==> config.mk <==
export PLATFORM = asap7
export DESIGN_NAME = ifetch_prefetch_queue
export DESIGN_NICKNAME = d
export VERILOG_FILES = /design/src/rtl/ifetch_prefetch_queue.sv
export SDC_FILE = /design/constraint.sdc
export NUM_CORES = 1
export LEC_CHECK = 0
export BUFFER_PORTS_ARGS = -buffer_cell BUFx2_ASAP7_75t_R
export CORE_MARGIN = 1.2
export CORE_UTILIZATION = 55
export CORNER = TC
export CTS_BUF_LIST = BUFx4_ASAP7_75t_R
export CTS_CLUSTER_SIZE = 16
export DETAILED_ROUTE_END_ITERATION = 10
export GPL_TIMING_DRIVEN = 0
export PLACE_DENSITY = 0.78
export RECOVER_POWER = 100
export SYNTH_ARGS = -nofsm -noshare
export SYNTH_HDL_FRONTEND = slang
export SYNTH_SLANG_ARGS = --single-unit
==> constraint.sdc <==
# times in ps, capacitances in fF
create_clock -name clk -period 1060 [get_ports clk]
set_input_delay 159 -clock clk [delete_from_list [all_inputs] [get_ports clk]]
set_output_delay 159 -clock clk [all_outputs]
set_load 2 [all_outputs]
==> src/rtl/ifetch_prefetch_queue.sv <==
// Instruction-fetch prefetch queue: issues in-order requests to a variable-latency
// instruction memory and buffers returned words for the IF_ID register.
module ifetch_prefetch_queue #(
  parameter int          DEPTH    = 4,
  parameter logic [31:0] RESET_PC = 32'h0000_0000
) (
  input  logic        clk,
  input  logic        rst,
  output logic        imem_req_valid,
  output logic [31:0] imem_req_addr,
  input  logic        imem_req_ready,
  input  logic        imem_resp_valid,
  input  logic [31:0] imem_resp_data,
  input  logic        redirect,
  input  logic [31:0] redirect_pc,
  input  logic        deq_ready,
  output logic        out_valid,
  output logic [31:0] out_inst,
  output logic [31:0] out_pc_plus4
);

  localparam int AW = (DEPTH > 1) ? $clog2(DEPTH) : 1;
  localparam int CW = $clog2(DEPTH + 1);
  localparam int DW = $clog2(DEPTH + 2);

  typedef enum logic [1:0] {
    S_IDLE,
    S_FETCH,
    S_DRAIN
  } state_t;

  state_t        r_state;
  state_t        w_state_next;
  logic [31:0]   r_fetch_pc;
  logic [31:0]   w_fetch_pc_next;
  logic [31:0]   r_resp_pc;
  logic [31:0]   w_resp_pc_next;
  logic [CW-1:0] r_count;
  logic [CW-1:0] w_count_next;
  logic [CW-1:0] r_outstanding;
  logic [CW-1:0] w_outstanding_next;
  logic [DW-1:0] r_drop_cnt;
  logic [DW-1:0] w_drop_cnt_next;
  logic [AW-1:0] r_wr_ptr;
  logic [AW-1:0] r_rd_ptr;

  logic [31:0]   r_inst_mem [DEPTH];
  logic [31:0]   r_pc4_mem  [DEPTH];

  logic          w_room;
  logic          w_accept;
  logic          w_push;
  logic          w_pop;
  logic [DW-1:0] w_drop_on_redirect;

  // Credit check: buffered words plus in-flight requests may never exceed DEPTH.
  assign w_room = ((CW+1)'(r_count) + (CW+1)'(r_outstanding)) < (CW+1)'(DEPTH);

  assign imem_req_valid = (r_state == S_FETCH) && !redirect && w_room;
  assign imem_req_addr  = r_fetch_pc;
  assign w_accept       = imem_req_valid && imem_req_ready;

  assign out_valid    = (r_count != '0);
  assign out_inst     = out_valid ? r_inst_mem[r_rd_ptr] : 32'h0;
  assign out_pc_plus4 = out_valid ? r_pc4_mem[r_rd_ptr]  : 32'h0;

  assign w_push = (r_state == S_FETCH) && imem_resp_valid && !redirect;
  assign w_pop  = out_valid && deq_ready && !redirect;

  // A response arriving in the redirect cycle is already stale, so it is netted out here.
  assign w_drop_on_redirect = DW'(r_outstanding) + DW'(w_accept) - DW'(imem_resp_valid);

  always_comb begin
    w_state_next       = r_state;
    w_fetch_pc_next    = r_fetch_pc;
    w_resp_pc_next     = r_resp_pc;
    w_outstanding_next = r_outstanding;
    w_drop_cnt_next    = r_drop_cnt;
    w_count_next       = r_count + CW'(w_push) - CW'(w_pop);

    case (r_state)
      S_IDLE: begin
        w_state_next = S_FETCH;
      end
      S_FETCH: begin
        if (redirect) begin
          w_drop_cnt_next    = w_drop_on_redirect;
          w_outstanding_next = '0;
          if (w_drop_on_redirect != '0) begin
            w_state_next = S_DRAIN;
          end
        end else begin
          w_outstanding_next = r_outstanding + CW'(w_accept) - CW'(imem_resp_valid);
          if (w_accept) begin
            w_fetch_pc_next = r_fetch_pc + 32'd4;
          end
          if (w_push) begin
            w_resp_pc_next = r_resp_pc + 32'd4;
          end
        end
      end
      S_DRAIN: begin
        if (imem_resp_valid) begin
          w_drop_cnt_next = r_drop_cnt - DW'(1);
        end
        if (w_drop_cnt_next == '0) begin
          w_state_next = S_FETCH;
        end
      end
      default: begin
        w_state_next = S_IDLE;
      end
    endcase

    if (redirect) begin
      w_fetch_pc_next = redirect_pc;
      w_resp_pc_next  = redirect_pc;
      w_count_next    = '0;
    end
  end

  always_ff @(posedge clk or posedge rst) begin
    if (rst) begin
      r_state       <= S_IDLE;
      r_fetch_pc    <= RESET_PC;
      r_resp_pc     <= RESET_PC;
      r_count       <= '0;
      r_outstanding <= '0;
      r_drop_cnt    <= '0;
      r_wr_ptr      <= '0;
      r_rd_ptr      <= '0;
    end else begin
      r_state       <= w_state_next;
      r_fetch_pc    <= w_fetch_pc_next;
      r_resp_pc     <= w_resp_pc_next;
      r_count       <= w_count_next;
      r_outstanding <= w_outstanding_next;
      r_drop_cnt    <= w_drop_cnt_next;
      if (redirect) begin
        r_wr_ptr <= '0;
        r_rd_ptr <= '0;
      end else begin
        if (w_push) begin
          r_wr_ptr <= r_wr_ptr + AW'(1);
        end
        if (w_pop) begin
          r_rd_ptr <= r_rd_ptr + AW'(1);
        end
      end
    end
  end

  // Storage needs no reset: entries are only visible while r_count says they are live.
  always_ff @(posedge clk) begin
    if (w_push) begin
      r_inst_mem[r_wr_ptr] <= imem_resp_data;
      r_pc4_mem[r_wr_ptr]  <= r_resp_pc + 32'd4;
    end
  end

  a_no_overflow: assert property (@(posedge clk) disable iff (rst)
    !(w_push && !w_pop && (r_count == CW'(DEPTH))));

endmodule

; After elaboration in Yosys (flattened, before gate mapping)
; Memory sizes are Yosys's and may differ from the RTL's.
; Cells that the tools add are included.
[totals]
ram_bits = 256
memories = 2
output_inout_bits = 98
reg_bits = 79
input_bits = 70
[classes]
n_mux = 24
reduce_logical = 21
n_eq_ne = 5
add_sub_neg = 10
n_lt_le_gt_ge = 1
[memory_table]
columns = memory, depth, word_bits, read_ports, rd_ports_with_merged_regs, wr, line_no
row1 = r_inst_mem, 4, 32, 1, 0, 1, 47  ; logic [31:0] r_inst_mem [DEPTH];
row2 = r_pc4_mem, 4, 32, 1, 0, 1, 48  ; logic [31:0] r_pc4_mem [DEPTH];
[op_table]
columns = cell, n
row1 = $mux 32, 8
row2 = $add 32x3->32 const B, 2
row3 = $mux 3, 5
row4 = $mux 2, 7
row5 = $reduce_bool 2->1, 5
row6 = $logic_and 1x1->1, 7
row7 = $add 3x1->3, 2
row8 = $pmux 2 s3, 1
row9 = $pmux 3 s2, 1
row10 = $reduce_and 2->1, 3
row11 = $reduce_bool 3->1, 2
row12 = $sub 3x1->3, 2
row13 = $add 2x1->2 const B, 2
row14 = $add 3x3->4, 1
row15 = $lt 4x3->1 const B, 1
row16 = $ne 2x2->1 const B, 2
row17 = $logic_not 3->1, 1
row18 = $reduce_and 3->1, 1
row19 = $sub 3x1->3 const B, 1
row20 = $eq 2x1->1 const B, 1
row21 = $eq 2x2->1 const B, 1
row22 = $logic_not 2->1, 1
row23 = $mux 1, 2
row24 = $ne 2x1->1 const B, 1
row25 = $logic_not 1->1, 1

; Depth between registers and ports, before layout
; Gate-level depths: netlist (run 1).
[depth]
word_depth = 10
mapped_depth = 13

; Worst setup path before layout (run 1)
; OpenSTA, ideal clock, no wires.
[synth_path]
path_type = input-to-reg
from = input port redirect
to = register r_state[1]
path_stages = 13
t_arrival_ps = 544.3
setup_slack_ps = 487.3
path_buffers = 2
setup_ps = 28.4
cell_sequence = BUFx2 -> INVx1 -> AND5x1 -> BUFx2 -> AND3x1 -> NOR2x1 -> OR2x2 -> FAx1 -> INVx1 -> AND5x1 -> OA221x2 -> OR4x1 -> OAI21x1
[synth_between]
elab_chain_cells = 9
elab_cells_between_ends = 10
cone_classes = 2 x add/sub / 2 x eq/ne / 6 x reduce/logical
[synth_rtl]
columns = element, line_no
row1 = from (decl), 14  ; input logic redirect,
row2 = $logic_not 1->1, 59  ; assign imem_req_valid = (r_state == S_FETCH) && !redirect && w_room;
row3 = $logic_and 1x1->1 (2 in series), 59
row4 = $logic_and 1x1->1, 61  ; assign w_accept = imem_req_valid && imem_req_ready;
row5 = $add 3x1->3, 71  ; assign w_drop_on_redirect = DW'(r_outstanding) + DW'(w_accept) - DW'(imem_resp_valid);
row6 = $sub 3x1->3, 71
row7 = $reduce_bool 3->1, 89  ; if (w_drop_on_redirect != '0) begin
row8 = $ne 2x1->1 (no line), -
row9 = $reduce_and 3->1 (no line) (*), -
row10 = to (signal assigned), 133  ; r_state <= w_state_next;
row11 = to (decl), 32  ; state_t r_state;
; Every way passes the cells marked *; elsewhere a longest branch is shown, timed or not.
; A chain may end at the register's enable or synchronous reset.

; Worst setup path after layout (run 1)
[layout_path]
from = register r_rd_ptr[0]
to = output port out_pc_plus4[24]
[layout_between]
elab_chain_cells = 2
[layout_rtl]
columns = element, line_no
row1 = from (decl), 45  ; logic [AW-1:0] r_rd_ptr;
row2 = from (signal assigned), 147  ; r_rd_ptr <= r_rd_ptr + AW'(1);
row3 = $mem_v2 4x32, -
row4 = $mux 32, 65  ; assign out_pc_plus4 = out_valid ? r_pc4_mem[r_rd_ptr] : 32'h0;
row5 = to (decl), 19  ; output logic [31:0] out_pc_plus4
; Every way passes these cells.

==> qor.yml, run 1 <==
finish:
  antenna-diode-count: 0
  drive_gt1_share_pct: 38.1
  fillCellCount: 2423
  layout_commonest_cell: "BUFx2"
  final_util_pct: 62.7
  layout_common_cells: "BUFx2, AO21x1, DFFHQNx1"
  synthToLayoutAreaGrowth_pct: 11.5
  layout.nets: 2328
synth:
  ys_seq_area_share_pct: 41.0
  synth_xor_area_share_pct: 1.46
  yosys.area.top_type: "DFFHQNx1"
  synth_area_um2: 253
  synthArstFlopShare_pct: 23.1
  synth.avg_cell_area_um2: 0.130
  ys_seq_elements: 333
  synth_ff_type: "DFFHQNx1"
  yosysUniqueCellTypes: 39
  synth_top_area_share_pct: 29.5
  ys.warnings.count: 1
  yosys-top-cells-area: "DFFHQNx1, DFFASRHQNx1, AO21x1"
  synth_simple_gate_area_share_pct: 21.3
  syn_inst: 1954
  synth_compound_area_share_pct: 27.7
  synth_comb_area_leader: "compound AO/OA/AOI/OAI gates"
  synth_adder_area_share_pct: 0.161
floorplanning:
  initial_core_util_pct: 56.2
  die_w_um: 23.9
  ios: 168
  fp-row-count: 78
  dieArea_um2: 569
  dieHeight_um: 23.9
  core_um2: 450
worst_setup_path:
  cp_max_fo: 10
  rr_worst_depth: 13
  worstPathCellList: "BUFx2 > BUFx2 > BUFx2 > NAND2x1 > OA211x2 > OA21x2 > BUFx2"
  rrSetupSlack_ps: 536
  crit_required_ps: 901
  worstSetupPathType: "flip-flop to output port"
  cp_common_cell: "BUFx2"
  timing.rr.start: "r_state[0]"
  r2r-end: "r_state[0]"
  max_stage_delay_ps: 57
  critPathCaptureType: "output port"
  crit_arrival_ps: 387
  cp_slowest_cell: "DFFASRHQNx1"
  critPathLaunchType: "flip-flop"
sta:
  setup_slack_ps: 514
  period_minus_slack_ps: 546
  holdWs_ps: 53.6
  rsz0062_at_grt: "false"
  fmax_mhz: 1830
  fin_crit_sh_pct: 51.5
  timing.final.hold_violations: 0
  relSlewSlack_pct: 44.5
  worstMarginPinSlew_ps: 177
  timing.setup.tns_ps: 0
  setup_viol: 0
  fin_worst_skew_ps: 11.6
  drv_slew: 0
clock_network:
  htree_levels: 2
  cts_hold_buf: 0
  clk_path_buf_depth: 3
  clk_pin_slew_worst_paths_ps: 19
  ctsRootBufferMaster: "BUFx4"
  cts_tree: "done"
  cts_made_buffers: 56
  cts_setup_buffers: 0
  clock_latency_ps: 108
  cts_resized: 0
  cts.sinks: 333
worst_hold_path:
  whs_path_depth: 1
  min_path_type: "flip-flop to flip-flop"
  worstHoldStart: "r_pc4_mem[0][3]"
  min_to: "r_pc4_mem[0][3]"
global_routing:
  grt_max_degree: 31
  grt_pass1_wl_mm: 9.52
  track_usage_pct: 13.1
  overflow: 0
  grt_pass1_vias: 17600
power_and_ir_drop:
  vdd_drop_max_uv: 3070
  p_sw_share_pct: 34.7
  pwr-share-comb_pct: 42.8
  leakagePower_nw: 241
  p_int_w: 0.00107
  power_w: 0.00164
  p_per_area_mw_per_mm2: 5800
  power_frac_seq_pct: 40.3
  switchingPower_w: 0.000568
  clkPwrFrac_pct: 16.9
outcome:
  status: "finished, final reports clean"
route:
  wl_per_cell_um: 2.57
  vias: 19300
  wirelength_mm: 6.30
  drt_iter0_markers: 493
  dr.pass1.iters: 4
  antenna_left: 0
  viasPerCell: 7.86
  drc: 0
placed_design:
  dp_hpwl_mm: 4.63
  place_congestion: 0.579
  place_ws_ps: 451
  io_buffers: 166
flow_run:
  max_cap_violations: 0
[worst max-delay path: cells and delay by family, from the launching register on]
| family | cells | cell delay [ps] |
|---|---|---|
| and+or+nand+nor | 1 | 15 |
| buffers and inverters | 4 | 141 |
| DFF | 1 | 57 |
| AOI/OAI and AO/OA | 2 | 62 |
[power groups by stage]
stage                     Clock, W  Sequential, W  Combinational (W)
after floorplan                  0       0.000664           0.000561
after global placement           0       0.000670           0.000690
after detailed placement         0       0.000673           0.000699
after CTS                 0.000276       0.000659           0.000702
after global routing      0.000291       0.000666           0.000734
final                     0.000276       0.000659           0.000701
[kinds of logic after synthesis]
family / Yosys count
buffers and inverters: 367
other: 1
adder cells (fa/ha/maj): 2
flip-flops: 333
AND/OR/NAND/NOR: 597
XOR/XNOR: 23
AO/OA/AOI/OAI: 631
[worst max-delay path by stage]
stage,start,endpoint,cells past startpoint,slack (ps)
5_1_grt,r_rd_ptr[0],out_pc_plus4[26],7,498
3_5_place_dp,redirect,r_state[1],13,451
3_3_place_gp,redirect,r_state[1],13,456
2_1_floorplan,redirect,r_state[1],13,487
6_report,r_rd_ptr[0],out_pc_plus4[24],7,514
4_1_cts,r_rd_ptr[0],out_pc_plus4[21],7,512
[cells in the mapped netlist, types with 4 or more instances]
cell	instances
OR3x1	41
NOR2x1	149
AO21x1	267
XNOR2x2	17
AO221x1	22
OAI22x1	4
AO22x1	20
BUFx2	148
OR4x1	23
OA21x2	99
BUFx6f	4
NOR3x1	8
AO32x1	24
DFFASRHQNx1	77
XOR2x2	6
OR5x1	6
AND5x1	8
AND4x1	18
AND3x1	20
AO31x2	31
AO211x2	4
OR2x2	16
NAND2x1	166
OAI21x1	11
OA211x2	136
INVx1	211
DFFHQNx1	256
AND2x2	139
[per-layer routing]
metal / part of all wire (%) / global-route usage (%) / routed length (µm) / vias up
M7: 0 / 0 / 0 / -
M2: 33 / 29.0 / 2100 / 10400
M1: - / - / - / 7183
M4: 13 / 3.68 / 833 / 176
M3: 50 / 28.3 / 3170 / 1490
M6: 0 / 0 / 0 / 0
M5: 3.0 / 2.69 / 191 / 0
[per-stage QoR]
| stage | cells | instance area [µm²] |
|---|---|---|
| after floorplan | 2030 | 257 |
| after global placement | 2352 | 273 |
| after detailed placement | 2354 | 274 |
| after CTS | 2451 | 283 |
| after global routing | 2451 | 282 |
| final | 2451 | 282 |
[layout make-up]
cell class	count	area, µm²	area share, %
Timing Repair Buffer	168	12.2	4.34
Buffer	156	11.5	4.07
Clock inverter	17	1.06	0.377
Clock buffer	80	8.16	2.89
Inverter	211	9.23	3.27
Tie cell	77	3.37	1.19
Sequential cell	333	104	36.8
Tap cell	156	4.55	1.61
Multi-Input combinational cell	1253	128	45.5
[flip-flops by register name, summed over array words and instances, names as in the netlist]
name	count
r_state	2
r_rd_ptr	2
r_inst_mem	128
r_pc4_mem	128
r_wr_ptr	2
r_drop_cnt	3
r_outstanding	3
imem_req_addr	31
r_resp_pc	31
r_count	3
Power figures use the tool's default switching activity.
==> run 2: changes to the inputs <==
- clock period: 1060 -> 510 ps (I/O delays scaled with it)
==> run 2 against run 1 <==
  * Sequential share of layout area shrank 0.60 points
  * Combinational power rose by 110%
  * Count of clock-buffer cells in the layout did not move
  * Non-clock buffer count up 63
  * Via count rose by 1.6%
  * Setup slack got worse by 500 ps
  * Final area rose by 1.7%
  * Register-to-register slack lost 520 ps
  * Global-route usage up 0.053 points
  * Clock power increased by 110%
==> qor.yml, run 2 (synthesis results as in run 1) <==
outcome:
  status: "finished, final reports clean"
clock_network:
  cts_made_buffers: 56
  clk_path_buf_depth: 3
  clock_latency_ps: 108
  cts_tree: "done"
  cts.sinks: 333
  ctsRootBufferMaster: "BUFx4"
  clk_pin_slew_worst_paths_ps: 18
  htree_levels: 2
global_routing:
  grt_max_degree: 31
  track_usage_pct: 13.2
  overflow: 0
  grt_pass1_wl_mm: 9.59
  grt_pass1_vias: 17800
finish:
  layout.nets: 2391
  layout_commonest_cell: "BUFx2"
  synthToLayoutAreaGrowth_pct: 13.3
  layout_common_cells: "BUFx2, AO21x1, DFFHQNx1"
  stdcell_area_um2: 287
  drive_gt1_share_pct: 39.8
  largestRegisters: "r_inst_mem (128), r_pc4_mem (128)"
  fillCellCount: 2395
  final_cells: 2514
  antenna-diode-count: 0
worst_setup_path:
  rr_worst_depth: 13
  critPathCaptureType: "flip-flop"
  rrSetupSlack_ps: 13
  crit_arrival_ps: 586
  worst_path_dominant_cell_family: "simple AND/OR/NAND/NOR gates"
  cp_max_fo: 10
  worstSetupPathType: "flip-flop to flip-flop"
  cp_slowest_cell: "DFFASRHQNx1"
  crit_required_ps: 598
  max_stage_delay_ps: 55
  critPathLaunchType: "flip-flop"
  r2r-end: "r_state[0]"
  worstPathBufferInverterCount: 4
  worstPathCellList: "BUFx2 > INVx2 > AND5x1 > BUFx3 > AND3x1 > NOR2x1 > OR2x2 > FAx1 > INVx1 > AND5x1 > AND4x1 > OR4x1 > AND2x2"
  timing.rr.start: "r_state[0]"
  cp_common_cell: "AND5x1"
sta:
  drv_slew: 0
  period_minus_slack_ps: 497
  setup_slack_ps: 12.9
  fin_crit_sh_pct: 97.5
  rsz0062_at_grt: "false"
  worstMarginPinSlew_ps: 173
  fin_worst_skew_ps: 11.4
  relSlewSlack_pct: 46.0
  setup_viol: 0
  holdWs_ps: 8.34
  timing.final.hold_violations: 0
  fmax_mhz: 2010
placed_design:
  place_congestion: 0.579
  dp_cells: 2354
  post_dp_cell_area_um2: 274
  dp_hpwl_mm: 4.63
  io_buffers: 166
  place_ws_ps: -16.5
worst_hold_path:
  worstHoldStart: "redirect_pc[30]"
  min_path_type: "input port to flip-flop"
  whs_path_depth: 2
  min_to: "r_resp_pc[30]"
route:
  drt_iter0_markers: 542
  highest-signal-layer: "M5"
  antenna_left: 0
  dr.pass1.iters: 4
  drc: 0
  m2Wirelength_mm: 2.11
  vias: 19600
  viasPerCell: 7.79
  wirelength_mm: 6.33
  wl_m4_um: 835
  wl_per_cell_um: 2.52
  wl_m3_mm: 3.20
power_and_ir_drop:
  vdd_drop_max_uv: 6420
  power_w: 0.00342
  leakagePower_nw: 246
  p_per_area_mw_per_mm2: 11900
floorplanning:
  dieArea_um2: 569
  dieHeight_um: 23.9
  ios: 168
  core_um2: 450
  die_w_um: 23.9
  fp-row-count: 78
  initial_core_util_pct: 56.2
flow_run:
  max_cap_violations: 0
run 2: changes by cell type in the layout (fill, tap and decap cells not counted), sizes merged:
cell and change:
BUF +63
run 2: metal layers:
| metal | up-vias | global-route usage, % |
|---|---|---|
| M5 | 0 | 2.62 |
| M6 | 0 | 0 |
| M2 | 10600 | 29.2 |
| M7 | - | 0 |
| M4 | 168 | 3.54 |
| M3 | 1526 | 28.6 |
| M1 | 7309 | - |
run 2: per-stage QoR:
step	util [%]	setup TNS, ps
3_5_place_dp	60.8	-31.1
5_1_grt	63.7	0
2_1_floorplan	-	0
4_1_cts	63.7	0
3_3_place_gp	60.7	-21.1
6_report	63.7	0
run 2: timing repair:
item / 4_1_cts / 5_1_grt
hold buffers: 50 / 9
endpoints found under the setup margin: 1 / 2
hold endpoints to repair: 102 / 10
resized for setup: 0 / 3
pin swaps: 1 / 2
setup buffers: 1 / 3
run 2: worst max path at each step:
stage                     slack, ps  depth (start not counted)          to              from
final                            13                         13  r_state[0]        r_state[0]
after global routing           0.03                         13  r_state[0]  r_outstanding[0]
after CTS                       0.3                         13  r_state[0]        r_state[0]
after detailed placement        -16                         13  r_state[1]          redirect
after global placement          -12                         13  r_state[1]          redirect
after floorplan                  20                         13  r_state[1]          redirect
run 2: report_power, final:
group / total [W] / internal, W / leakage (nW) / switching [W]
logic: 0.00147 / 0.000756 / 165 / 0.000717
registers: 0.00137 / 0.00119 / 70.2 / 0.000178
clock network: 0.000575 / 0.000286 / 10.5 / 0.000289
total: 0.00342 / 0.00223 / 246 / 0.00118
run 2: layout make-up:
| cell class | count | area [µm²] | area share, % |
|---|---|---|---|
| Clock inverter | 17 | 1.06 | 0.371 |
| Timing Repair Buffer | 231 | 16.9 | 5.88 |
| Multi-Input combinational cell | 1253 | 128 | 44.7 |
| Sequential cell | 333 | 104 | 36.2 |
| Tap cell | 156 | 4.55 | 1.58 |
| Inverter | 211 | 9.24 | 3.22 |
| Clock buffer | 80 | 8.16 | 2.84 |
| Buffer | 156 | 11.5 | 4.01 |
| Tie cell | 77 | 3.37 | 1.17 |
==> run 3: changes to the inputs <==
--- a/config.mk
+++ b/config.mk
@@ -8,5 +8,5 @@
 export BUFFER_PORTS_ARGS = -buffer_cell BUFx2_ASAP7_75t_R
 export CORE_MARGIN = 1.2
-export CORE_UTILIZATION = 55
+export CORE_UTILIZATION = 47
 export CORNER = TC
 export CTS_BUF_LIST = BUFx4_ASAP7_75t_R
@@ -14,5 +14,5 @@
 export DETAILED_ROUTE_END_ITERATION = 10
 export GPL_TIMING_DRIVEN = 0
-export PLACE_DENSITY = 0.78
+export PLACE_DENSITY = 0.69
 export RECOVER_POWER = 100
 export SYNTH_ARGS = -nofsm -noshare
==> constraint.sdc (replaced) <==
# times in ps, capacitances in fF
create_clock -name clk -period 580 [get_ports clk]
set_input_delay 87 -clock clk [delete_from_list [all_inputs] [get_ports clk]]
set_output_delay 87 -clock clk [all_outputs]
set_load 5 [all_outputs]
==> run 3 against run 2 <==
  * Global-route usage fell by 1.4 points
  * Combinational power fell by 5%
  * Highest routed layer unchanged
  * Largest cell class unchanged
  * Total power fell by 8.2%
  * Flip-flop and latch count did not move
  * Maximum frequency fell by 4.0%
  * Critical path type unchanged
  * Sequential power fell by 12%
==> qor.yml, run 3 (synthesis results as in run 1) <==
route:
  dr.pass1.iters: 6
  viasPerCell: 7.82
  drt_iter0_markers: 477
  drc: 0
  antenna_left: 0
  wirelength_mm: 6.55
  wl_per_cell_um: 2.62
  vias: 19600
worst_setup_path:
  worstPathCellList: "BUFx2 > INVx1 > AND5x1 > BUFx2 > AND3x1 > NOR2x1 > OR2x2 > FAx1 > INVx1 > AND5x1 > AND4x1 > OR4x1 > AND2x2"
  crit_arrival_ps: 608
  rr_worst_depth: 13
  worstSetupPathType: "flip-flop to flip-flop"
  max_stage_delay_ps: 55
  critPathLaunchType: "flip-flop"
  timing.rr.start: "r_state[0]"
  critPathCaptureType: "flip-flop"
  crit_required_ps: 670
  cp_slowest_cell: "FAx1"
  cp_max_fo: 10
  rrSetupSlack_ps: 62
  r2r-end: "r_state[0]"
sta:
  timing.final.hold_violations: 0
  setup_viol: 0
  worstMarginPinSlew_ps: 203
  relSlewSlack_pct: 36.6
  drv_slew: 0
  setup_slack_ps: 62.1
  rsz0062_at_grt: "false"
  period_minus_slack_ps: 518
  fmax_mhz: 1930
  timing.setup.tns_ps: 0
  fin_crit_sh_pct: 89.3
  fin_worst_skew_ps: 9.62
global_routing:
  grt_pass1_wl_mm: 9.76
  grt_max_degree: 30
  track_usage_pct: 11.8
  overflow: 0
  grt_pass1_vias: 17600
floorplanning:
  ios: 168
  core_um2: 532
  dieArea_um2: 656
  dieHeight_um: 25.6
  initial_core_util_pct: 47.6
  die_w_um: 25.6
  fp-row-count: 85
clock_network:
  cts_resized: 0
  clk_path_buf_depth: 3
  clock_latency_ps: 108
  clk_pin_slew_worst_paths_ps: 18
  cts_made_buffers: 58
  ctsRootBufferMaster: "BUFx4"
  htree_levels: 2
  cts.sinks: 333
  cts_tree: "done"
finish:
  final_util_pct: 53.8
  fillCellCount: 2829
  synthToLayoutAreaGrowth_pct: 12.9
  layout_common_cells: "BUFx2, AO21x1, DFFHQNx1"
  antenna-diode-count: 0
  layout.nets: 2367
  layout_commonest_cell: "BUFx2"
  largestRegisters: "r_inst_mem (128), r_pc4_mem (128)"
  drive_gt1_share_pct: 39.1
placed_design:
  place_ws_ps: 40.2
  place_congestion: 0.569
  dp_hpwl_mm: 4.78
  io_buffers: 166
worst_hold_path:
  whs_path_depth: 2
  min_to: "r_resp_pc[4]"
  worstHoldStart: "redirect_pc[4]"
  min_path_type: "input port to flip-flop"
power_and_ir_drop:
  leakagePower_nw: 244
  vdd_drop_max_uv: 2590
  p_per_area_mw_per_mm2: 11000
flow_run:
  max_cap_violations: 0
outcome:
  status: "finished, final reports clean"
[run 3: cell types whose count changed in the layout (fill, tap and decap cells not counted), sizes merged]
cell,delta
BUF,-15
INV,-10
[run 3: worst max-delay path by stage]
stage	from	end	slack (ps)	cells past startpoint
CTS	r_state[0]	r_state[0]	64	13
finish	r_state[0]	r_state[0]	62	13
global placement	redirect	r_state[1]	43	13
floorplan	redirect	r_state[1]	79	13
global route	r_state[0]	r_state[0]	41	13
detailed placement	redirect	r_state[1]	40	13
[run 3: per-stage QoR]
step	instance area, µm²	cells	hold WS, ps	power, W
after floorplan	257	2030	52.1	0.00235
after global placement	274	2366	53.4	0.00261
after detailed placement	274	2368	54.1	0.00262
after CTS	285	2472	0.0676	0.00314
after global routing	286	2503	0.679	0.00324
final	286	2503	8.99	0.00314
[run 3: per-layer routing]
layer,vias up,wire [µm],GRT usage [%]
M5,0,173,2.41
M1,7260,-,-
M7,-,0,0
M2,10800,2390,26.9
M3,1350,3200,24.5
M6,0,0,0
M4,177,781,3.37
[run 3: cell type report]
| cell class | instances | area [µm²] | share of cell area (%) |
|---|---|---|---|
| buffer | 156 | 11.5 | 4.02 |
| clock buffer | 91 | 9.29 | 3.25 |
| clock inverter | 7 | 0.525 | 0.184 |
| inverter | 211 | 9.23 | 3.23 |
| multi-input combinational | 1253 | 128 | 44.9 |
| sequential | 333 | 104 | 36.3 |
| tap | 170 | 4.96 | 1.73 |
| tie | 77 | 3.37 | 1.18 |
| timing repair buffer | 205 | 14.9 | 5.23 |
[run 3: critical path: cells and delay by family, from the launching register on]
family	cells	cell delay (ps)
buffers and inverters	4	139
and+or+nand+nor	8	252
adders and majority gates	1	55
DFF	1	55
[run 3: what timing repair did]
action	in CTS	in global routing
hold buffers	6	31
setup buffers	0	0
hold endpoints to repair	30	58
[run 3: power breakdown]
group	leakage (nW)	switching, W	internal, W
sequential	70.2	0.000156	0.00105
combinational	163	0.000740	0.000661
clock	11.4	0.000253	0.000280
